This run uses the ASAP7 PDK with modified .lib files. The gates' delay, capacitance and power values were changed, so the results differ from those of the original ASAP7. The other PDK files (.lef, .gds, wire RC) are unchanged.

[src/rtl/irs3_serial_pkg.sv]
// Shared IRS3 serial DAC frame layout and register map.
// Used by both the transmitter-side DAC init and the emulator receiver so
// both ends agree on the frame: 8-bit address then 12-bit data, MSB first.
package irs3_serial_pkg;

  localparam int unsigned IRS3_ADDR_W = 8;
  localparam int unsigned IRS3_DATA_W = 12;
  localparam int unsigned IRS3_WORD_W = IRS3_ADDR_W + IRS3_DATA_W;

  // IRS3 register addresses
  localparam logic [IRS3_ADDR_W-1:0] IRS3_REG_SBBIAS = 8'h00;
  localparam logic [IRS3_ADDR_W-1:0] IRS3_REG_ISEL   = 8'h01;
  localparam logic [IRS3_ADDR_W-1:0] IRS3_REG_VDLY   = 8'h02;
  localparam logic [IRS3_ADDR_W-1:0] IRS3_REG_VADJP  = 8'h03;
  localparam logic [IRS3_ADDR_W-1:0] IRS3_REG_VADJN  = 8'h04;

  // Frame word as it appears in the shift register after a full frame
  function automatic logic [IRS3_WORD_W-1:0] irs3_pack(
    input logic [IRS3_ADDR_W-1:0] addr,
    input logic [IRS3_DATA_W-1:0] data
  );
    return {addr, data};
  endfunction

endpackage

[src/rtl/irs3_serial_dac_rx_if.sv]
// IRS3 serial DAC load bus: the five protocol pins plus the receiver's
// committed-write and status outputs.
//   master : drives SIN/SCLK/PCLK/REGCLR, observes SHOUT and write/status
//   slave  : the receiver (irs3_serial_dac_rx)
interface irs3_serial_dac_rx_if;
  import irs3_serial_pkg::*;

  logic                   irs_sin_i;
  logic                   irs_sclk_i;
  logic                   irs_pclk_i;
  logic                   irs_regclr_i;
  logic                   irs_shout_o;
  logic                   wr_o;
  logic [IRS3_ADDR_W-1:0] wr_addr_o;
  logic [IRS3_DATA_W-1:0] wr_data_o;
  logic [IRS3_DATA_W-1:0] sbbias_o;
  logic                   frame_err_o;
  logic                   busy_o;

  modport master (
    output irs_sin_i, irs_sclk_i, irs_pclk_i, irs_regclr_i,
    input  irs_shout_o, wr_o, wr_addr_o, wr_data_o, sbbias_o,
           frame_err_o, busy_o
  );

  modport slave (
    input  irs_sin_i, irs_sclk_i, irs_pclk_i, irs_regclr_i,
    output irs_shout_o, wr_o, wr_addr_o, wr_data_o, sbbias_o,
           frame_err_o, busy_o
  );
endinterface

[src/rtl/irs3_pin_sync.sv]
// 2-flop synchronizer plus a third register for rising-edge detection.
//   clk_i, rst_n_i : system clock, synchronous active-low reset
//   pin_i          : asynchronous pin
//   sync_o         : synchronized level (2 stages)
//   rise_o         : one-cycle pulse on a synchronized rising edge
module irs3_pin_sync (
  input  logic clk_i,
  input  logic rst_n_i,
  input  logic pin_i,
  output logic sync_o,
  output logic rise_o
);
  logic s1, s2, s3;

  always_ff @(posedge clk_i) begin
    if (!rst_n_i) begin
      s1 <= 1'b0;
      s2 <= 1'b0;
      s3 <= 1'b0;
    end else begin
      s1 <= pin_i;
      s2 <= s1;
      s3 <= s2;
    end
  end

  assign sync_o = s2;
  assign rise_o = s2 & ~s3;
endmodule

[src/rtl/irs3_serial_dac_rx.sv]
// IRS3 serial DAC load receiver (emulator side).
// Deserializes SIN on SCLK rising edges, commits {addr, data} on PCLK rising
// edges, drives SHOUT from shift register bit 19 and shadows SBBIAS.
//   clk_i, rst_n_i : system clock, synchronous active-low reset
//   bus (slave)    : SIN/SCLK/PCLK/REGCLR pins in; SHOUT, write strobe,
//                    address/data, sbbias shadow, sticky frame error, busy out
module irs3_serial_dac_rx
  import irs3_serial_pkg::*;
#(
  parameter logic [7:0]  SBBIAS_ADDR = IRS3_REG_SBBIAS,
  parameter int unsigned WORD_BITS   = IRS3_WORD_W
) (
  input  logic                 clk_i,
  input  logic                 rst_n_i,
  irs3_serial_dac_rx_if.slave  bus
);
  localparam logic [4:0] FULL_CNT = 5'(WORD_BITS);

  logic sin_sync, sclk_rise, pclk_rise, regclr_sync;
  logic unused_sin_rise, unused_sclk_sync, unused_pclk_sync, unused_regclr_rise;

  logic [IRS3_WORD_W-1:0] sr;
  logic [4:0]             bit_cnt;

  // SIN goes through the same depth as SCLK so the sampled bit lines up
  // with the detected SCLK edge.
  irs3_pin_sync u_sin (
    .clk_i(clk_i), .rst_n_i(rst_n_i), .pin_i(bus.irs_sin_i),
    .sync_o(sin_sync), .rise_o(unused_sin_rise)
  );
  irs3_pin_sync u_sclk (
    .clk_i(clk_i), .rst_n_i(rst_n_i), .pin_i(bus.irs_sclk_i),
    .sync_o(unused_sclk_sync), .rise_o(sclk_rise)
  );
  irs3_pin_sync u_pclk (
    .clk_i(clk_i), .rst_n_i(rst_n_i), .pin_i(bus.irs_pclk_i),
    .sync_o(unused_pclk_sync), .rise_o(pclk_rise)
  );
  irs3_pin_sync u_regclr (
    .clk_i(clk_i), .rst_n_i(rst_n_i), .pin_i(bus.irs_regclr_i),
    .sync_o(regclr_sync), .rise_o(unused_regclr_rise)
  );

  always_ff @(posedge clk_i) begin
    if (!rst_n_i) begin
      sr              <= '0;
      bit_cnt         <= '0;
      bus.irs_shout_o <= 1'b0;
      bus.wr_o        <= 1'b0;
      bus.wr_addr_o   <= '0;
      bus.wr_data_o   <= '0;
      bus.sbbias_o    <= '0;
      bus.frame_err_o <= 1'b0;
    end else begin
      bus.wr_o        <= 1'b0;
      bus.irs_shout_o <= sr[IRS3_WORD_W-1];
      if (regclr_sync) begin
        sr              <= '0;
        bit_cnt         <= '0;
        bus.sbbias_o    <= '0;
        bus.frame_err_o <= 1'b0;
      end else begin
        if (sclk_rise) begin
          sr <= {sr[IRS3_WORD_W-2:0], sin_sync};
          if (bit_cnt != 5'd31) bit_cnt <= bit_cnt + 5'd1;
        end
        // Commit reads the pre-shift sr; a coincident shift leaves one bit
        // already counted for the next frame and always flags an error.
        if (pclk_rise) begin
          bus.wr_o      <= 1'b1;
          bus.wr_addr_o <= sr[IRS3_WORD_W-1:IRS3_DATA_W];
          bus.wr_data_o <= sr[IRS3_DATA_W-1:0];
          if (sr[IRS3_WORD_W-1:IRS3_DATA_W] == SBBIAS_ADDR)
            bus.sbbias_o <= sr[IRS3_DATA_W-1:0];
          if (bit_cnt != FULL_CNT || sclk_rise)
            bus.frame_err_o <= 1'b1;
          bit_cnt <= sclk_rise ? 5'd1 : 5'd0;
        end
      end
    end
  end

  assign bus.busy_o = (bit_cnt != '0);
endmodule

[src/flat_wrapper.sv]
// flat-port wrapper written by rule: the top's interface ports become plain ports
module irs3_serial_dac_rx_flat import irs3_serial_pkg::*;
#(
  parameter logic [7:0]  SBBIAS_ADDR = IRS3_REG_SBBIAS,
  parameter int unsigned WORD_BITS   = IRS3_WORD_W
)
  (clk_i, rst_n_i, bus_irs_sin_i, bus_irs_sclk_i, bus_irs_pclk_i, bus_irs_regclr_i, bus_irs_shout_o, bus_wr_o, bus_wr_addr_o, bus_wr_data_o, bus_sbbias_o, bus_frame_err_o, bus_busy_o);
  irs3_serial_dac_rx_if bus_i ();
  input  logic clk_i;
  input  logic rst_n_i;
  input wire logic [$bits(bus_i.irs_sin_i)-1:0] bus_irs_sin_i;
  input wire logic [$bits(bus_i.irs_sclk_i)-1:0] bus_irs_sclk_i;
  input wire logic [$bits(bus_i.irs_pclk_i)-1:0] bus_irs_pclk_i;
  input wire logic [$bits(bus_i.irs_regclr_i)-1:0] bus_irs_regclr_i;
  output wire logic [$bits(bus_i.irs_shout_o)-1:0] bus_irs_shout_o;
  output wire logic [$bits(bus_i.wr_o)-1:0] bus_wr_o;
  output wire logic [$bits(bus_i.wr_addr_o)-1:0] bus_wr_addr_o;
  output wire logic [$bits(bus_i.wr_data_o)-1:0] bus_wr_data_o;
  output wire logic [$bits(bus_i.sbbias_o)-1:0] bus_sbbias_o;
  output wire logic [$bits(bus_i.frame_err_o)-1:0] bus_frame_err_o;
  output wire logic [$bits(bus_i.busy_o)-1:0] bus_busy_o;
  assign bus_i.irs_sin_i = bus_irs_sin_i;
  assign bus_i.irs_sclk_i = bus_irs_sclk_i;
  assign bus_i.irs_pclk_i = bus_irs_pclk_i;
  assign bus_i.irs_regclr_i = bus_irs_regclr_i;
  assign bus_irs_shout_o = bus_i.irs_shout_o;
  assign bus_wr_o = bus_i.wr_o;
  assign bus_wr_addr_o = bus_i.wr_addr_o;
  assign bus_wr_data_o = bus_i.wr_data_o;
  assign bus_sbbias_o = bus_i.sbbias_o;
  assign bus_frame_err_o = bus_i.frame_err_o;
  assign bus_busy_o = bus_i.busy_o;
  irs3_serial_dac_rx #(.SBBIAS_ADDR(SBBIAS_ADDR), .WORD_BITS(WORD_BITS)) u_core (.clk_i(clk_i), .rst_n_i(rst_n_i), .bus(bus_i));
endmodule
[config.mk]
export PLATFORM = asap7
export DESIGN_NAME = irs3_serial_dac_rx_flat
export DESIGN_NICKNAME = d
export VERILOG_FILES = /design/src/rtl/irs3_serial_pkg.sv /design/src/rtl/irs3_serial_dac_rx_if.sv /design/src/rtl/irs3_pin_sync.sv /design/src/rtl/irs3_serial_dac_rx.sv /design/src/flat_wrapper.sv
export SDC_FILE = /design/constraint.sdc
export NUM_CORES = 1
export LEC_CHECK = 0
export BC_NLDM_LIB_FILES = /design/modified/asap7sc7p5t_AO_RVT_FF_nldm_211120.lib /design/modified/asap7sc7p5t_INVBUF_RVT_FF_nldm_220122.lib /design/modified/asap7sc7p5t_OA_RVT_FF_nldm_211120.lib /design/modified/asap7sc7p5t_SIMPLE_RVT_FF_nldm_211120.lib /design/modified/asap7sc7p5t_SEQ_RVT_FF_nldm_220123.lib
export BUFFER_PORTS_ARGS = -buffer_cell BUFx2_ASAP7_75t_R
export CAP_MARGIN = 20
export CORE_ASPECT_RATIO = 0.9
export CORE_MARGIN = 1
export CORE_UTILIZATION = 60
export CORNER = BC
export CTS_CLUSTER_DIAMETER = 50
export DETAILED_ROUTE_END_ITERATION = 8
export PLACE_DENSITY = 0.83
export SETUP_SLACK_MARGIN = 15.0
export SYNTH_ARGS = -nofsm -noshare
export SYNTH_HDL_FRONTEND = slang
export SYNTH_HIERARCHICAL = 1
export SYNTH_MINIMUM_KEEP_SIZE = 0
export SYNTH_SLANG_ARGS = --single-unit
[constraint.sdc]
# times in ps, capacitances in fF
create_clock -name clk_i -period 600 [get_ports clk_i]
set_input_delay 30 -clock clk_i [delete_from_list [all_inputs] [get_ports clk_i]]
set_output_delay 30 -clock clk_i [all_outputs]
set_load 0.5 [all_outputs]
[asap7_excerpts/config.mk]
# From asap7/config.mk (excerpt)
# A value set with ?= is a default, which the design's own settings replace.
export DONT_USE_CELLS          = *x1p*_ASAP7* *xp*_ASAP7*
export DONT_USE_CELLS          += SDF* ICG*
export MIN_ROUTING_LAYER       ?= M2
export MIN_CLK_ROUTING_LAYER   ?= M4
export MAX_ROUTING_LAYER       ?= M7
[asap7_excerpts/tech.lef]
# From asap7/lef/asap7_tech_1x_201209.lef (excerpt)
LAYER M2
  TYPE ROUTING ;
  DIRECTION HORIZONTAL ;
  WIDTH 0.018 ;
  PITCH 0.045 0.036 ;
END M2
LAYER M3
  TYPE ROUTING ;
  DIRECTION VERTICAL ;
  PITCH 0.036 ;
  WIDTH 0.018 ;
END M3
LAYER M4
  TYPE ROUTING ;
  DIRECTION HORIZONTAL ;
  PITCH 0.048 ;
  WIDTH 0.024 ;
END M4
LAYER M5
  TYPE ROUTING ;
  DIRECTION VERTICAL ;
  PITCH 0.048 ;
  WIDTH 0.024 ;
END M5
LAYER M6
  TYPE ROUTING ;
  DIRECTION HORIZONTAL ;
  PITCH 0.064 ;
  WIDTH 0.032 ;
END M6
LAYER M7
  TYPE ROUTING ;
  DIRECTION VERTICAL ;
  PITCH 0.064 ;
  WIDTH 0.032 ;
  TYPE ROUTING ;
  DIRECTION VERTICAL ;
END M7
# From asap7/lef/asap7sc7p5t_28_R_1x_220121a.lef (excerpt)
SITE asap7sc7p5t
  CLASS CORE ;
  SIZE 0.054 BY 0.270 ;
END asap7sc7p5t
[asap7_excerpts/setRC.tcl]
# From asap7/setRC.tcl (excerpt)
# kohm/um and fF/um, for estimates until the routed wires are extracted.
set_layer_rc -layer M2 -resistance 4.62311E-02 -capacitance 1.84542E-01
set_layer_rc -layer M3 -resistance 3.63251E-02 -capacitance 1.53955E-01
set_layer_rc -layer M4 -resistance 2.03083E-02 -capacitance 1.89434E-01
set_layer_rc -layer M5 -resistance 1.93005E-02 -capacitance 1.71593E-01
set_layer_rc -layer M6 -resistance 1.18619E-02 -capacitance 1.76146E-01
set_layer_rc -layer M7 -resistance 1.25311E-02 -capacitance 1.47030E-01
set_wire_rc -signal -resistance 3.23151E-02 -capacitance 1.73323E-01
set_wire_rc -clock -resistance 5.13971E-02 -capacitance 1.44549E-01
[asap7_excerpts/modified/cells.lib]
/* Modified .lib (not the original ASAP7 values) */
/* Excerpt of the modified library that the flow read. It holds, for a selection of cell families,
   the type with the most instances after synthesis of run 1. It also covers part of the worst setup
   path after synthesis of run 1. Some of that path's arcs have their delay table, with only the
   index points near the path's slews and loads. Where several tables fit an arc's edges, the
   slowest sets its delay; tables that set no delay on this path are left out. The other tables are
   samples, cut to their first index points. All files have the units and conditions of the first.
   Other cells, attributes and tables are omitted. */
/* /design/modified/asap7sc7p5t_AO_RVT_FF_nldm_211120.lib (modified) */
library (asap7sc7p5t_AO_RVT_FF_nldm_211120) {
  delay_model : table_lookup;
  capacitive_load_unit (1,ff);
  leakage_power_unit : "1pW";
  time_unit : "1ps";
  voltage_unit : "1V";
  input_threshold_pct_fall : 50;
  input_threshold_pct_rise : 50;
  nom_voltage : 0.77;
  output_threshold_pct_fall : 50;
  output_threshold_pct_rise : 50;
  slew_lower_threshold_pct_fall : 10;
  slew_lower_threshold_pct_rise : 10;
  slew_upper_threshold_pct_fall : 90;
  slew_upper_threshold_pct_rise : 90;
  lu_table_template (delay_template_7x7_x1) {
    variable_1 : input_net_transition;
    variable_2 : total_output_net_capacitance;
  }
  cell (AO21x1_ASAP7_75t_R) {
    area : 0.08748;
    leakage_power () {
      value : 49.2091;
    }
    pin (Y) {
      direction : output;
      function : "(A1 * A2) + (B)";
    }
    pin (A1) {
      direction : input;
      capacitance : 0.669609;
    }
    pin (A2) {
      direction : input;
      capacitance : 0.684907;
    }
    pin (B) {
      direction : input;
      capacitance : 0.68522;
    }
  }
  cell (AOI211x1_ASAP7_75t_R) {
    area : 0.17496;
    pin (Y) {
      direction : output;
      function : "(!A1 * !B * !C) + (!A2 * !B * !C)";
      timing () {
        related_pin : "C";
        timing_sense : negative_unate;
        timing_type : combinational;
        when : "(!A1 * A2 * !B)";
        cell_fall (delay_template_7x7_x1) {
          index_1 ("10, 20, 40");
          index_2 ("0.72, 1.44");
          values ( \
            "7.19505, 9.06239", \
            "9.07137, 11.5164", \
            "11.5209, 14.7754" \
          );
        }
      }
    }
    pin (A1) {
      direction : input;
      capacitance : 0.989032;
    }
    pin (A2) {
      direction : input;
      capacitance : 1.07676;
    }
    pin (B) {
      direction : input;
      capacitance : 1.05308;
    }
    pin (C) {
      direction : input;
      capacitance : 1.14445;
    }
  }
}
/* /design/modified/asap7sc7p5t_INVBUF_RVT_FF_nldm_220122.lib (modified) */
library (asap7sc7p5t_INVBUF_RVT_FF_nldm_211120) {
  lu_table_template (delay_template_7x7_x1) {
    variable_1 : input_net_transition;
    variable_2 : total_output_net_capacitance;
  }
  power_lut_template (power_template_7x7_x1) {
    variable_1 : input_transition_time;
    variable_2 : total_output_net_capacitance;
  }
  cell (BUFx2_ASAP7_75t_R) {
    area : 0.0729;
    leakage_power () {
      value : 61.7548;
    }
    pin (Y) {
      direction : output;
      function : "A";
      internal_power () {
        related_pin : "A";
        rise_power (power_template_7x7_x1) {
          index_1 ("5, 10");
          index_2 ("1.44, 2.88");
          values ( \
            "0.193764, 0.202607", \
            "0.187964, 0.195664" \
          );
        }
      }
    }
    pin (A) {
      direction : input;
      capacitance : 0.542419;
    }
  }
  cell (BUFx6f_ASAP7_75t_R) {
    area : 0.1458;
    pin (Y) {
      direction : output;
      function : "A";
      timing () {
        related_pin : "A";
        timing_sense : positive_unate;
        timing_type : combinational;
        cell_rise (delay_template_7x7_x1) {
          index_1 ("5, 10, 20, 40, 80");
          index_2 ("2.88, 5.76, 11.52");
          values ( \
            "16.8812, 19.4462, 23.8819", \
            "19.2604, 21.8124, 26.2095", \
            "23.0885, 25.6702, 30.0863", \
            "28.333, 30.987, 35.5138", \
            "35.1345, 37.946, 42.624" \
          );
        }
      }
    }
    pin (A) {
      direction : input;
      capacitance : 1.25317;
    }
  }
  cell (INVx1_ASAP7_75t_R) {
    area : 0.04374;
    leakage_power () {
      value : 13.0465;
    }
    pin (Y) {
      direction : output;
      function : "!A";
    }
    pin (A) {
      direction : input;
      capacitance : 0.512787;
    }
  }
  cell (INVx4_ASAP7_75t_R) {
    area : 0.08748;
    pin (Y) {
      direction : output;
      function : "!A";
      timing () {
        related_pin : "A";
        timing_sense : negative_unate;
        timing_type : combinational;
        cell_rise (delay_template_7x7_x1) {
          index_1 ("10, 20, 40");
          index_2 ("2.88, 5.76");
          values ( \
            "6.30931, 8.57541", \
            "8.28348, 11.2456", \
            "10.9773, 14.8906" \
          );
        }
      }
    }
    pin (A) {
      direction : input;
      capacitance : 1.94498;
    }
  }
}
/* /design/modified/asap7sc7p5t_OA_RVT_FF_nldm_211120.lib (modified) */
library (asap7sc7p5t_OA_RVT_FF_nldm_211120) {
  lu_table_template (delay_template_7x7_x1) {
    variable_1 : input_net_transition;
    variable_2 : total_output_net_capacitance;
  }
  power_lut_template (power_template_7x7_x1) {
    variable_1 : input_transition_time;
    variable_2 : total_output_net_capacitance;
  }
  cell (OA211x2_ASAP7_75t_R) {
    area : 0.11664;
    leakage_power () {
      value : 86.7973;
    }
    pin (Y) {
      direction : output;
      function : "(A1 * B * C) + (A2 * B * C)";
      timing () {
        related_pin : "A1";
        timing_sense : positive_unate;
        timing_type : combinational;
        cell_rise (delay_template_7x7_x1) {
          index_1 ("5, 10, 20");
          index_2 ("1.44, 2.88");
          values ( \
            "20.1334, 23.1332", \
            "21.6098, 24.5102", \
            "24.4526, 27.4233" \
          );
        }
      }
      internal_power () {
        related_pin : "C";
        when : "(!A1 * A2 * B)";
        rise_power (power_template_7x7_x1) {
          index_1 ("5, 10, 20");
          index_2 ("1.44, 2.88");
          values ( \
            "0.217684, 0.223375", \
            "0.215665, 0.221163", \
            "0.21316, 0.217805" \
          );
        }
      }
    }
    pin (A1) {
      direction : input;
      capacitance : 0.438344;
    }
    pin (A2) {
      direction : input;
      capacitance : 0.462039;
    }
    pin (B) {
      direction : input;
      capacitance : 0.353984;
    }
    pin (C) {
      direction : input;
      capacitance : 0.362281;
    }
  }
}
/* /design/modified/asap7sc7p5t_SIMPLE_RVT_FF_nldm_211120.lib (modified) */
library (asap7sc7p5t_SIMPLE_RVT_FF_nldm_250407) {
  lu_table_template (delay_template_7x7) {
    variable_1 : input_net_transition;
    variable_2 : total_output_net_capacitance;
  }
  cell (AND2x4_ASAP7_75t_R) {
    area : 0.1458;
    pin (Y) {
      direction : output;
      function : "(A * B)";
      timing () {
        related_pin : "A";
        timing_sense : positive_unate;
        timing_type : combinational;
        cell_rise (delay_template_7x7) {
          index_1 ("5, 10");
          index_2 ("2.88, 5.76");
          values ( \
            "17.9821, 21.1552", \
            "19.2199, 22.3937" \
          );
        }
      }
    }
    pin (A) {
      direction : input;
      capacitance : 1.02674;
    }
    pin (B) {
      direction : input;
      capacitance : 0.989443;
    }
  }
  cell (AND4x1_ASAP7_75t_R) {
    area : 0.10206;
    cell_leakage_power : 47.4622;
    leakage_power () {
      value : 47.4622;
    }
    pin (Y) {
      direction : output;
      function : "(A * B * C * D)";
    }
    pin (A) {
      direction : input;
      capacitance : 0.598407;
    }
    pin (B) {
      direction : input;
      capacitance : 0.558612;
    }
    pin (C) {
      direction : input;
      capacitance : 0.557021;
    }
    pin (D) {
      direction : input;
      capacitance : 0.573351;
    }
  }
  cell (AND4x2_ASAP7_75t_R) {
    area : 0.11664;
    pin (Y) {
      direction : output;
      function : "(A * B * C * D)";
      timing () {
        related_pin : "D";
        timing_sense : positive_unate;
        timing_type : combinational;
        cell_rise (delay_template_7x7) {
          index_1 ("5, 10, 20");
          index_2 ("1.44, 2.88, 5.76");
          values ( \
            "33.3897, 37.5462, 44.3117", \
            "34.1826, 38.3391, 45.1023", \
            "35.5129, 39.6646, 46.4254" \
          );
        }
      }
    }
    pin (A) {
      direction : input;
      capacitance : 0.597732;
    }
    pin (B) {
      direction : input;
      capacitance : 0.558414;
    }
    pin (C) {
      direction : input;
      capacitance : 0.556344;
    }
    pin (D) {
      direction : input;
      capacitance : 0.572479;
    }
  }
  cell (NAND2x1_ASAP7_75t_R) {
    area : 0.08748;
    cell_leakage_power : 25.558;
    leakage_power () {
      value : 25.558;
    }
    pin (Y) {
      direction : output;
      function : "(!A) + (!B)";
      timing () {
        related_pin : "A";
        timing_sense : negative_unate;
        timing_type : combinational;
        cell_rise (delay_template_7x7) {
          index_1 ("5, 10, 20");
          index_2 ("0.72, 1.44, 2.88");
          values ( \
            "9.53858, 12.0014, 16.7886", \
            "11.5546, 14.0321, 18.852", \
            "15.122, 18.0698, 23.0797" \
          );
        }
      }
    }
    pin (A) {
      direction : input;
      capacitance : 1.20846;
    }
    pin (B) {
      direction : input;
      capacitance : 1.21022;
    }
  }
  cell (NOR2x1_ASAP7_75t_R) {
    area : 0.08748;
    cell_leakage_power : 22.4777;
    leakage_power () {
      value : 22.4777;
    }
    pin (Y) {
      direction : output;
      function : "(!A * !B)";
      timing () {
        related_pin : "A";
        timing_sense : negative_unate;
        timing_type : combinational;
        cell_rise (delay_template_7x7) {
          index_1 ("5, 10, 20");
          index_2 ("0.72, 1.44, 2.88");
          values ( \
            "9.47291, 12.1103, 17.2688", \
            "11.1745, 13.896, 19.0803", \
            "13.3666, 16.6115, 22.372" \
          );
        }
      }
    }
    pin (A) {
      direction : input;
      capacitance : 0.904235;
    }
    pin (B) {
      direction : input;
      capacitance : 0.916478;
    }
  }
  cell (OR3x1_ASAP7_75t_R) {
    area : 0.08748;
    cell_leakage_power : 56.7892;
    leakage_power () {
      value : 56.7892;
    }
    pin (Y) {
      direction : output;
      function : "(A) + (B) + (C)";
      timing () {
        related_pin : "A";
        timing_sense : positive_unate;
        timing_type : combinational;
        cell_rise (delay_template_7x7) {
          index_1 ("5, 10, 20");
          index_2 ("0.72, 1.44");
          values ( \
            "10.1852, 12.3074", \
            "11.62, 13.7449", \
            "13.5799, 15.7353" \
          );
        }
      }
    }
    pin (A) {
      direction : input;
      capacitance : 0.522956;
    }
    pin (B) {
      direction : input;
      capacitance : 0.49055;
    }
    pin (C) {
      direction : input;
      capacitance : 0.517014;
    }
  }
}
/* /design/modified/asap7sc7p5t_SEQ_RVT_FF_nldm_220123.lib (modified) */
library (asap7sc7p5t_SEQ_RVT_FF_nldm_220123) {
  lu_table_template (delay_template_7x7) {
    variable_1 : input_net_transition;
    variable_2 : total_output_net_capacitance;
  }
  power_lut_template (passive_power_template_7x1) {
    variable_1 : input_transition_time;
  }
  cell (DFFHQNx1_ASAP7_75t_R) {
    area : 0.2916;
    leakage_power () {
      value : 67.8141;
    }
    pin (QN) {
      direction : output;
      function : "IQN";
      timing () {
        related_pin : "CLK";
        timing_sense : non_unate;
        timing_type : rising_edge;
        cell_fall (delay_template_7x7) {
          index_1 ("5, 10");
          index_2 ("0.72, 1.44, 2.88");
          values ( \
            "39.954, 44.3784, 51.5412", \
            "41.845, 46.2732, 53.4378" \
          );
        }
      }
    }
    pin (CLK) {
      direction : input;
      capacitance : 0.558551;
      internal_power () {
        when : "(!D * !QN)";
        fall_power (passive_power_template_7x1) {
          index_1 ("5, 10, 20");
          values ( \
            "0.59125, 0.586477, 0.58223" \
          );
        }
      }
    }
    pin (D) {
      direction : input;
      capacitance : 0.664844;
    }
    ff (IQN,IQNN) {
      clocked_on : "CLK";
      next_state : "!D";
    }
  }
}
(results with the modified .lib)
Word level (Yosys, flattened, before mapping)
Cells that the tools add are included.
- flip-flop bits (word level): 70
- bits in latches: 0
- bits in writable memories: 0
- ROM bits: 0
- bits of input ports: 6
- output and inout bits: 36
- logic and storage cells: 42
- memories: 0
- $add $sub $neg: 1
- $mul: 0
- div/mod/pow operators: 0
- magnitude comparators: 0
- eq/ne operators: 2
- shift-type cells: 0
- muxes and demuxes: 5
- bitwise gates (word level): 6
- reduce and logical (&&, ||, !) cells: 10
- operators by type and width (kind ; number):
    two-way mux 5 bit ; 3
    inequality test 5 bit, second input constant ; 2
    zero test 8 bit ; 1
    AND reduction 2 bit ; 4
    adder 5 x 1 -> 5 bit, second input constant ; 1
    nonzero test 5 bit ; 1
    NOT 1 bit ; 4
    nonzero test 2 bit ; 2
    AND 1 bit ; 2
    two-way mux 1 bit ; 2
    OR reduction 2 bit ; 1
    logical OR 1 bit ; 1

Depth between registers and ports, before layout
Gate-level depths: netlist of run 1.
- depth in word-level cells: 4
- mapped depth: 7
- depth with buffers taken out: 5

By module
The synthesis of run 1 kept the hierarchy.
- by module, submodules not included (module ; instances ; cells an instance ; area each (sq um) ; seq. area each (sq um)):
    irs3_serial_dac_rx ; 1 ; 321 ; 40.008 ; 17.496
    irs3_pin_sync ; 4 ; 9 ; 1.473 ; 0.875

Worst setup path after synthesis of run 1
OpenSTA, ideal clock, no wires.
- path type: reg-to-reg
- start: reg u_core.u_pclk.s2 (netlist: u_core/u_pclk/sync_o)
- end: reg u_core/bus.sbbias_o[0] (netlist name)
- library setup time: 15.8 ps
- data arrival time: 198.9 ps
- required time: 584.2 ps
- slack: 385.3 ps
- stages on the path, launching flop included: 8
- path buffers: 2
- period minus slack after synthesis: 214.7 ps
- path through: DFFHQNx1 INVx4 AND2x4 BUFx6f AND4x2 BUFx6f AND4x1 AOI211x1
- longest elaborated chain between the ends: 2
- RTL lines (what ; line ; text):
    start: declaration ; irs3_pin_sync.sv:13 ; logic s1, s2, s3;
    start signal: assignment ; irs3_pin_sync.sv:18 ; s2 <= 1'b0;
    start signal: assignment ; irs3_pin_sync.sv:22 ; s2 <= s1;
    AND 1 bit ; irs3_pin_sync.sv:28 ; assign rise_o = s2 & ~s3;
    named net u_core.pclk_rise ; irs3_serial_dac_rx.sv:19 ; logic sin_sync, sclk_rise, pclk_rise, regclr_sync;
    AND reduction 2 bit (no source line) ; n/a ;
The timed path passes the listed nets, and every way through them passes these cells.
A chain may end at the register's enable or synchronous reset.

Worst setup path after layout of run 1
- start: reg u_core.u_regclr.s2 (netlist: u_core/u_regclr/sync_o)
- end: reg u_core/bus.wr_addr_o[5] (netlist name)
- longest elaborated chain between the ends: 2
- RTL lines (what ; line):
    start: declaration ; irs3_pin_sync.sv:13
    start signal: assignment ; irs3_pin_sync.sv:18
    start signal: assignment ; irs3_pin_sync.sv:22
    NOT 1 bit (no source line) ; n/a
    AND reduction 2 bit (no source line) ; n/a
Every way passes these cells.

The excerpt's cells in the synthesized netlist of run 1
- instances and area (cell ; number ; area (sq um)):
    DFFHQNx1 ; 72 ; 20.995
    INVx1 ; 65 ; 2.843
    BUFx2 ; 59 ; 4.301
    OA211x2 ; 43 ; 5.016
    NAND2x1 ; 22 ; 1.925
    AO21x1 ; 21 ; 1.837
    AOI211x1 ; 13 ; 2.274
    AND4x1 ; 12 ; 1.225
    AND2x4 ; 8 ; 1.166
    INVx4 ; 4 ; 0.350
    BUFx6f ; 3 ; 0.437
    OR3x1 ; 3 ; 0.262
    NOR2x1 ; 2 ; 0.175
    AND4x2 ; 1 ; 0.117
    types not in the excerpt (8) ; 29 ; 2.974
    all cells ; 357 ; 45.898

Cell delays on the worst setup path before layout of run 1
OpenSTA, ideal clock, no wires.
- path type: reg-to-reg
- clock arrival at the launching flip-flop: 0.0 ps
- arc by arc (cell ; timing arc ; transitions ; input transition (ps) ; fanout ; load capacitance (fF) ; cell delay (ps) ; arrival at the output (ps)):
    DFFHQNx1 ; CLK -> QN ; rise -> fall ; 0.0 ; 1 ; 1.94 ; 45.0 ; 45.0
    INVx4 ; A -> Y ; fall -> rise ; 24.7 ; 2 ; 2.05 ; 8.0 ; 53.0
    AND2x4 ; A -> Y ; rise -> rise ; 9.3 ; 1 ; 1.25 ; 17.2 ; 70.2
    BUFx6f ; A -> Y ; rise -> rise ; 7.8 ; 9 ; 6.30 ; 21.2 ; 91.4
    AND4x2 ; D -> Y ; rise -> rise ; 14.6 ; 4 ; 3.92 ; 41.4 ; 132.8
    BUFx6f ; A -> Y ; rise -> rise ; 25.2 ; 10 ; 5.57 ; 26.9 ; 159.7
    AND4x1 ; C -> Y ; rise -> rise ; 14.3 ; 1 ; 1.14 ; 30.9 ; 190.6
    AOI211x1 ; C -> Y ; rise -> fall ; 17.1 ; 1 ; 0.66 ; 8.3 ; 198.9
- data arrival time: 198.9 ps
- required time: 584.2 ps
- slack: 385.3 ps

(results with the modified .lib)
==> results.toml, run 1 <==
[power_and_ir_drop]
power_density_nw_per_um2 = 6360
vdd_drop_max_mv = 1.36
cellLeakagePower_nw = 16.3

[timing]
hold_violations = 0
fin_setup_tns_ps = 0
finalCritPeriodShare_pct = 42.9
rsz0062_at_grt = "false"
setup_viol = 0
fin_crit_ps = 258
fmax_mhz = 3880
fin_skew_ps = 7.05
worst_pin_slew_ps = 145
relSlewSlack_pct = 54.6
finalMaxSlewViolations = 0

[detailed_routing]
drt_iter0_markers = 82
viasPerCell = 6.52
wl_m4_um = 48
dr_wl_m3_um = 306
drt-pass1-iter-count = 4
detail-route-antenna-nets = 0
via_count = 2674
drc = 0
m2_length_um = 263
drt_wl_total_um = 649
wire_per_inst_um = 1.58

[grt]
grt_pass1_vias = 2551
grt_pass1_wl_um = 1070
grt_use_total_pct = 7.38
grt_max_degree = 43
grt_overflow = 0

[floorplan]
num_rows = 30
initial_core_util_pct = 60.9
die_area_um2 = 113
die_w_um = 11.1
die_h_um = 10.2
boundaryPins = 42
core_um2 = 73.5

[placement]
dp_hpwl_um = 450
port_buffers = 41
dp.cells = 386
placed_area_um2 = 44.4
place_congestion = 0.556

[setup_path]
critPathKind = "register to register"
cp_num_cells = 4
crit_end = "u_core/bus.wr_addr_o[5]"
crit_buf_inv = 2
required_ps = 659
critPathLaunchType = "register"
critPathTopFamily = "simple AND/OR/NAND/NOR gates"
cpPeakStageDelay_ps = 89
worstPathArrival_ps = 316
worstSetupEndpointType = "register"
critPathLaunch = "u_core/u_regclr/sync_o"
crit_fanout = 25
r2r_setup_slack_ps = 342
r2r-start = "u_core/u_regclr/sync_o"
rr_worst_depth = 4
reg2reg_to = "u_core/bus.wr_addr_o[5]"
cp_slowest_cell = "NAND2x1"
worstPathCellList = "INVx4 > INVx1 > NAND2x1 > OA211x2"

[layout]
design_area_um2 = 46.8
drive_gt1_share_pct = 37.1
n_antenna_cell = 0
synthToLayoutAreaGrowth_pct = 4.60
num-fill-cells = 409
instances_no_fill = 410
fin_nets = 351

[clocking]
clock-sinks = 70
htree_levels = 3
cts_buffer_depth = 2
cts-resized-gates = 0
insertion_delay_ps = 74
cts_root_buf = "BUFx2"
cts-buffers-inserted = 9
cts_tree = "built"
cts.reportedPaths.clkPinSlew_ps = 45

[logic_synthesis]
synth_cells = 351
synth_nets = 357
yosys_warnings = 37
syn-cell-area_um2 = 44.7
avgSynthCellArea_um2 = 0.127

[min_path]
min_path_cells = 4
hold_path_class = "input pin to register"

[status]
status = "finished, final reports clean"

[job]
cap_violations = 0
==> layout by cell type, fill, tap and decap left out <==
cell and instances:
AND2x2 11, AND2x4 4, AND3x1 4, AND4x1 12, AND4x2 1, AND5x1 1, AO21x1 21, AOI211x1 13
BUFx2 58, CKINVDCx5p33 2, DFFHQNx1 70, INVx1 65, INVx3 1, INVx4 4, INVx5 3, INVx8 1
NAND2x1 22, NAND3x1 4, NOR2x1 2, OA211x2 43, OA21x2 2, OAI21x1 2, OR3x1 3, OR5x1 1
==> state kept, by name, indices dropped and copies added (netlist names) <==
name,flops
u_core/u_regclr/s1,1
u_core/u_pclk/s3,1
u_core/bus.sbbias_o,12
u_core/u_sclk/s3,1
u_core/u_regclr/sync_o,1
u_core/bus.frame_err_o,1
u_core/u_sclk/s1,1
u_core/u_sin/s1,1
u_core/bus.irs_shout_o,1
u_core/u_sin/sync_o,1
u_core/u_pclk/s1,1
u_core/bit_cnt,5
u_core/sr,20
u_core/bus.wr_data_o,12
u_core/bus.wr_o,1
u_core/u_pclk/sync_o,1
u_core/u_sclk/sync_o,1
u_core/bus.wr_addr_o,8
==> metal layers <==
layer  track usage [%]  up-vias  part of all wire (%)
M1                   -     1089                     -
M2                15.6     1408                    41
M3                14.3      138                    47
M4                2.47       39                   7.4
M5                3.91        0                   4.8
M6                   0        0                     0
M7                   0        -                     0
==> metrics by stage <==
stage / power [mW] / utilization [%] / setup slack [ps] / hold WS [ps]
after floorplan: 0.195 / - / 385 / 31.9
after global placement: 0.196 / 60.4 / 352 / 47.0
after detailed placement: 0.196 / 60.4 / 350 / 46.7
after CTS: 0.298 / 63.7 / 343 / 6.15
after global routing: 0.307 / 63.7 / 330 / 3.56
final: 0.298 / 63.7 / 342 / 7.74
==> timing repair <==
action,in CTS,in global routing
setup endpoints to repair,0,0
hold buffers,8,0
endpoints found under the hold margin,4,0
setup buffers,0,0
==> how the worst min path moves through the flow <==
stage                                start                     end  slack [ps]
global placement    u_core/bus.sbbias_o[2]  u_core/bus.sbbias_o[2]          47
CTS                         bus_irs_pclk_i        u_core/u_pclk/s1           6
detailed placement  u_core/bus.sbbias_o[7]  u_core/bus.sbbias_o[7]          47
floorplan                          rst_n_i        u_core/u_pclk/s3          32
finish                      bus_irs_sclk_i        u_core/u_sclk/s1           8
global route                bus_irs_sclk_i        u_core/u_sclk/s1           4
==> report_power, final <==
| part | internal [mW] | switching (mW) | total (mW) | leakage (nW) |
|---|---|---|---|---|
| sequential | 0.150 | 0.00450 | 0.155 | 5.15 |
| combinational | 0.0194 | 0.0181 | 0.0375 | 10.6 |
| clock | 0.0327 | 0.0727 | 0.105 | 0.523 |
==> final cells by class <==
cell class / instances / area [um^2] / area share (%)
inverters: 69 / 3.19 / 6.82
clock inverters: 7 / 1.17 / 2.49
flip-flops and latches: 70 / 20.4 / 43.6
well taps: 60 / 1.75 / 3.74
multi-input cells: 146 / 16.0 / 34.3
repair buffers: 49 / 3.57 / 7.63
clock buffers: 9 / 0.656 / 1.40
==> tightest hold or removal path: cells and delay by family <==
kind	cells	cell delay, ps
and+or+nand+nor	1	17
buffers and inverters	3	53
No activity file was read; power rests on OpenSTA's default activity.
==> run 2: changes to the inputs <==
- CORE_UTILIZATION: 60 -> 58
- PLACE_DENSITY: 0.83 -> 0.81
- clock period: 600 -> 250 ps (I/O delays scaled with it)
(results with the modified .lib)
==> results.toml, run 2 (synthesis gave the netlist of run 1 again) <==
[status]
status = "finished, final reports clean"

[setup_path]
cpPeakStageDelay_ps = 72
reg2reg_to = "u_core/bus.sbbias_o[5]"
required_ps = 238
worstPathCellList = "AND5x1 > INVx1 > BUFx2"
critPathLaunch = "u_core/bit_cnt[0]"
rr_worst_depth = 4
worstPathArrival_ps = 212
crit_buf_inv = 2
critPathKind = "register to primary output"
critPathTopFamily = "flip-flops"
critPathLaunchType = "register"
r2r_setup_slack_ps = 26
cp_slowest_cell = "DFFHQNx2"
crit_fanout = 7
r2r-start = "u_core/u_regclr/sync_o"
worstSetupEndpointType = "primary output"

[layout]
largest_reg_flops = 20
n_antenna_cell = 0
top_regs = "u_core/sr: 20 flops, u_core/bus.sbbias_o: 12 flops, u_core/bus.wr_data_o: 12 flops"
final_common_cell = "DFFHQNx1"
synthToLayoutAreaGrowth_pct = 5.54
design_area_um2 = 47.2
fin_nets = 361
finish.utilization_pct = 63.5
final_cell_mix = "69 x DFFHQNx1, 65 x INVx1, 63 x BUFx2"
instances_no_fill = 420
top_register = "u_core/sr"
drive_gt1_share_pct = 39.7
num-fill-cells = 383

[detailed_routing]
drc = 0
via_count = 2706
viasPerCell = 6.44
detail-route-antenna-nets = 0
drt_iter0_markers = 59
wire_per_inst_um = 1.57
drt-pass1-iter-count = 4
drt_wl_total_um = 659

[floorplan]
die_w_um = 11.3
initial_core_util_pct = 60.2
die_h_um = 10.3
boundaryPins = 42
core_um2 = 74.4
num_rows = 30
die_area_um2 = 116

[grt]
grt_use_total_pct = 7.42
grt_max_degree = 30
grt_pass1_vias = 2578
grt_overflow = 0
grt_pass1_wl_um = 1120

[min_path]
hold_path_class = "input pin to register"
hold_end = "u_core/u_sclk/s3"
min_from = "rst_n_i"
min_path_cells = 3

[clocking]
htree_levels = 3
cts_tree = "built"
insertion_delay_ps = 71
clock-sinks = 70
cts.reportedPaths.clkPinSlew_ps = 40
cts_buffer_depth = 2
cts_root_buf = "BUFx2"
cts-buffers-inserted = 9

[timing]
finalCritPeriodShare_pct = 90.0
setup_viol = 0
worst_pin_slew_ps = 138
relSlewSlack_pct = 56.7
fmax_mhz = 4450
fin_setup_tns_ps = 0
fin_skew_ps = 5.57
finalMaxSlewViolations = 0
fin_crit_ps = 225
rsz0062_at_grt = "true"
hold_violations = 0

[placement]
dp.cells = 391
dp_hpwl_um = 459
port_buffers = 41
placed_area_um2 = 44.8
place_congestion = 0.538

[power_and_ir_drop]
power_density_nw_per_um2 = 14600
vdd_drop_max_mv = 4.17
cellLeakagePower_nw = 16.9
total_power_mw = 0.689

[job]
cap_violations = 0
-- run 2: cell count changes in the layout (fill, tap and decap cells not counted), moves of 2 or more --
cell          before  now
BUFx2             58   63
BUFx3              0    5
CKINVDCx5p33       2    0
INVx3              1    5
INVx5              3    0
-- run 2: cell type report --
| cell class | count | area, um^2 | share of cell area (%) |
|---|---|---|---|
| sequential | 70 | 20.4 | 43.3 |
| inverter | 69 | 3.19 | 6.76 |
| clock inverter | 5 | 0.365 | 0.772 |
| multi-input combinational | 146 | 16.2 | 34.4 |
| tap | 60 | 1.75 | 3.71 |
| clock buffer | 11 | 0.875 | 1.85 |
| timing repair buffer | 59 | 4.37 | 9.26 |
-- run 2: metrics by stage --
step,worst slack (ps),hold WS [ps]
3_3_place_gp,15.8,33.7
6_report,25.1,9.09
4_1_cts,16.9,5.79
5_1_grt,15.0,4.02
2_1_floorplan,35.3,14.4
3_5_place_dp,10.2,33.9
-- run 2: worst max path at each step --
| stage | cells past startpoint | endpoint |
|---|---|---|
| floorplan | 7 | u_core/bus.sbbias_o[0] |
| global placement | 5 | u_core/bus.sbbias_o[4] |
| detailed placement | 5 | u_core/bus.sbbias_o[2] |
| CTS | 3 | bus_busy_o |
| global route | 3 | bus_busy_o |
| finish | 3 | bus_busy_o |
-- run 2: worst register-to-register path, delay by kind of cell, from the launching register on --
kind | cells | stage delay (ps)
AO/OA/AOI/OAI | 1 | 26
buffers and inverters | 2 | 45
flip-flops | 1 | 57
AND/OR/NAND/NOR | 1 | 91
-- run 2: where the power goes --
part	leakage [nW]	internal [mW]	switching, mW
Combinational	11.2	0.0491	0.0457
Clock	0.492	0.0726	0.151
Sequential	5.17	0.360	0.0107
Total	16.9	0.482	0.208
-- run 2: timing repair --
item,in CTS,in global routing
pin swaps,0,0
hold endpoints to repair,9,0
resized for setup,1,2
hold buffers,13,0
setup buffers,0,0
endpoints found under the setup margin,12,21
-- run 2: layer usage --
layer	GRT usage, %	up-vias	wire [um]
M1	-	1108	-
M2	15.9	1457	258
M3	14.2	113	326
M4	4.34	28	56
M5	1.95	0	17
M6	0	0	0
M7	0	-	0
==> run 3: changes to the inputs <==
- RECOVER_POWER: not set -> 100
(results with the modified .lib)
==> results.toml, run 3 (synthesis gave the netlist of run 1 again) <==
[status]
status = "finished, final reports clean"

[detailed_routing]
drc = 0
drt_wl_total_um = 660
viasPerCell = 6.46
via_count = 2715
drt-pass1-iter-count = 4
drt_iter0_markers = 63
detail-route-antenna-nets = 0
wire_per_inst_um = 1.57

[power_and_ir_drop]
cellLeakagePower_nw = 16.7
power_density_nw_per_um2 = 14600
vdd_drop_max_mv = 4.16
total_power_mw = 0.688

[placement]
dp.cells = 391
dp_slack_ps = 10.2
place_congestion = 0.538
placed_area_um2 = 44.8
dp_hpwl_um = 459
port_buffers = 41

[setup_path]
critPathTopFamily = "flip-flops"
worstPathArrival_ps = 219
required_ps = 238
critPathKind = "register to primary output"
cp_slowest_cell = "DFFHQNx1"
critPathLaunchType = "register"
r2r_setup_slack_ps = 21
cpPeakStageDelay_ps = 76
worstSetupEndpointType = "primary output"
worstPathCellList = "AND5x1 > INVx1 > BUFx2"
crit_fanout = 7
crit_buf_inv = 2

[layout]
final_cell_mix = "70 x DFFHQNx1, 65 x BUFx2, 65 x INVx1"
final_common_cell = "DFFHQNx1"
seqCellArea_um2 = 20.4
finish.utilization_pct = 63.2
top_regs = "u_core/sr: 20 flops, u_core/bus.sbbias_o: 12 flops, u_core/bus.wr_data_o: 12 flops"
largest_reg_flops = 20
top_register = "u_core/sr"
n_antenna_cell = 0
fin_nets = 361
multi_input_area_um2 = 16.1
design_area_um2 = 47.0
drive_gt1_share_pct = 39.2
instances_no_fill = 420
num-fill-cells = 384
synthToLayoutAreaGrowth_pct = 5.05

[floorplan]
initial_core_util_pct = 60.2
num_rows = 30
core_um2 = 74.4
die_w_um = 11.3
boundaryPins = 42
die_h_um = 10.3
die_area_um2 = 116

[clocking]
post-cts-setup-buffers = 0
cts.reportedPaths.clkPinSlew_ps = 40
cts_buffer_depth = 2
htree_levels = 3
clock-sinks = 70
cts_root_buf = "BUFx2"
cts_tree = "built"
cts-buffers-inserted = 9
insertion_delay_ps = 71

[timing]
setup_ws_ps = 18.2
finalCritPeriodShare_pct = 92.7
fin_skew_ps = 5.72
setup_viol = 0
finalMaxSlewViolations = 0
fin_setup_tns_ps = 0
hold_violations = 0
holdWs_ps = 10.1
relSlewSlack_pct = 57.3
fmax_mhz = 4310
fin_crit_ps = 232
rsz0062_at_grt = "true"
worst_pin_slew_ps = 137

[min_path]
hold_path_class = "input pin to register"

[grt]
use_m2_pct = 15.9
grt_overflow = 0
busiest_layer = "M2"
grt_pass1_wl_um = 1120
m4_usage_pct = 4.34
grt_max_degree = 30
grt_pass1_vias = 2578
grt_use_total_pct = 7.42
grtUsagem3_pct = 14.2

[job]
cap_violations = 0
run 3: cell count changes in the layout (fill, tap and decap cells not counted), moves of 2 or more:
cell and delta:
AND2x4 -2, BUFx2 +2, AND2x2 +2, BUFx3 -2
run 3: layer usage:
| metal | share of wire, % | wire length (um) | up-vias |
|---|---|---|---|
| M1 | - | - | 1108 |
| M2 | 39 | 256 | 1462 |
| M3 | 50 | 327 | 117 |
| M4 | 8.8 | 58 | 28 |
| M5 | 2.6 | 17 | 0 |
| M6 | 0 | 0 | 0 |
| M7 | 0 | 0 | - |
run 3: worst reg2reg max path, delay by kind of cell (launching register included):
family                 cells  stage delay [ps]
AOI/OAI and AO/OA          1               37
DFF                        1               57
buffers and inverters      2               42
and+or+nand+nor            1               81
run 3: area by class of cell:
cell class	count	share of cell area, %
clock buffer	11	1.86
clock inverter	5	0.776
inverter	69	6.79
multi-input combinational	146	34.2
sequential	70	43.4
tap	60	3.72
timing repair buffer	59	9.25
run 3: where the power goes:
group	internal, mW	total, mW	switching [mW]
clock network	0.0726	0.223	0.151
registers	0.360	0.371	0.0107
logic	0.0486	0.0938	0.0452
total	0.481	0.688	0.207
run 3: worst paths after layout:
check,from,cells past startpoint,to
min,rst_n_i,3,u_core/u_sclk/s3
min reg2reg,u_core/u_regclr/s1,2,u_core/u_regclr/sync_o
max,u_core/bit_cnt[0],3,bus_busy_o
max reg2reg,u_core/u_regclr/sync_o,4,u_core/bus.wr_data_o[3]
run 3: timing repair:
| item | CTS | global route |
|---|---|---|
| resized for setup | 1 | 2 |
| hold endpoints to repair | 9 | 0 |
| hold buffers | 13 | 0 |
| endpoints found under the setup margin | 12 | 21 |
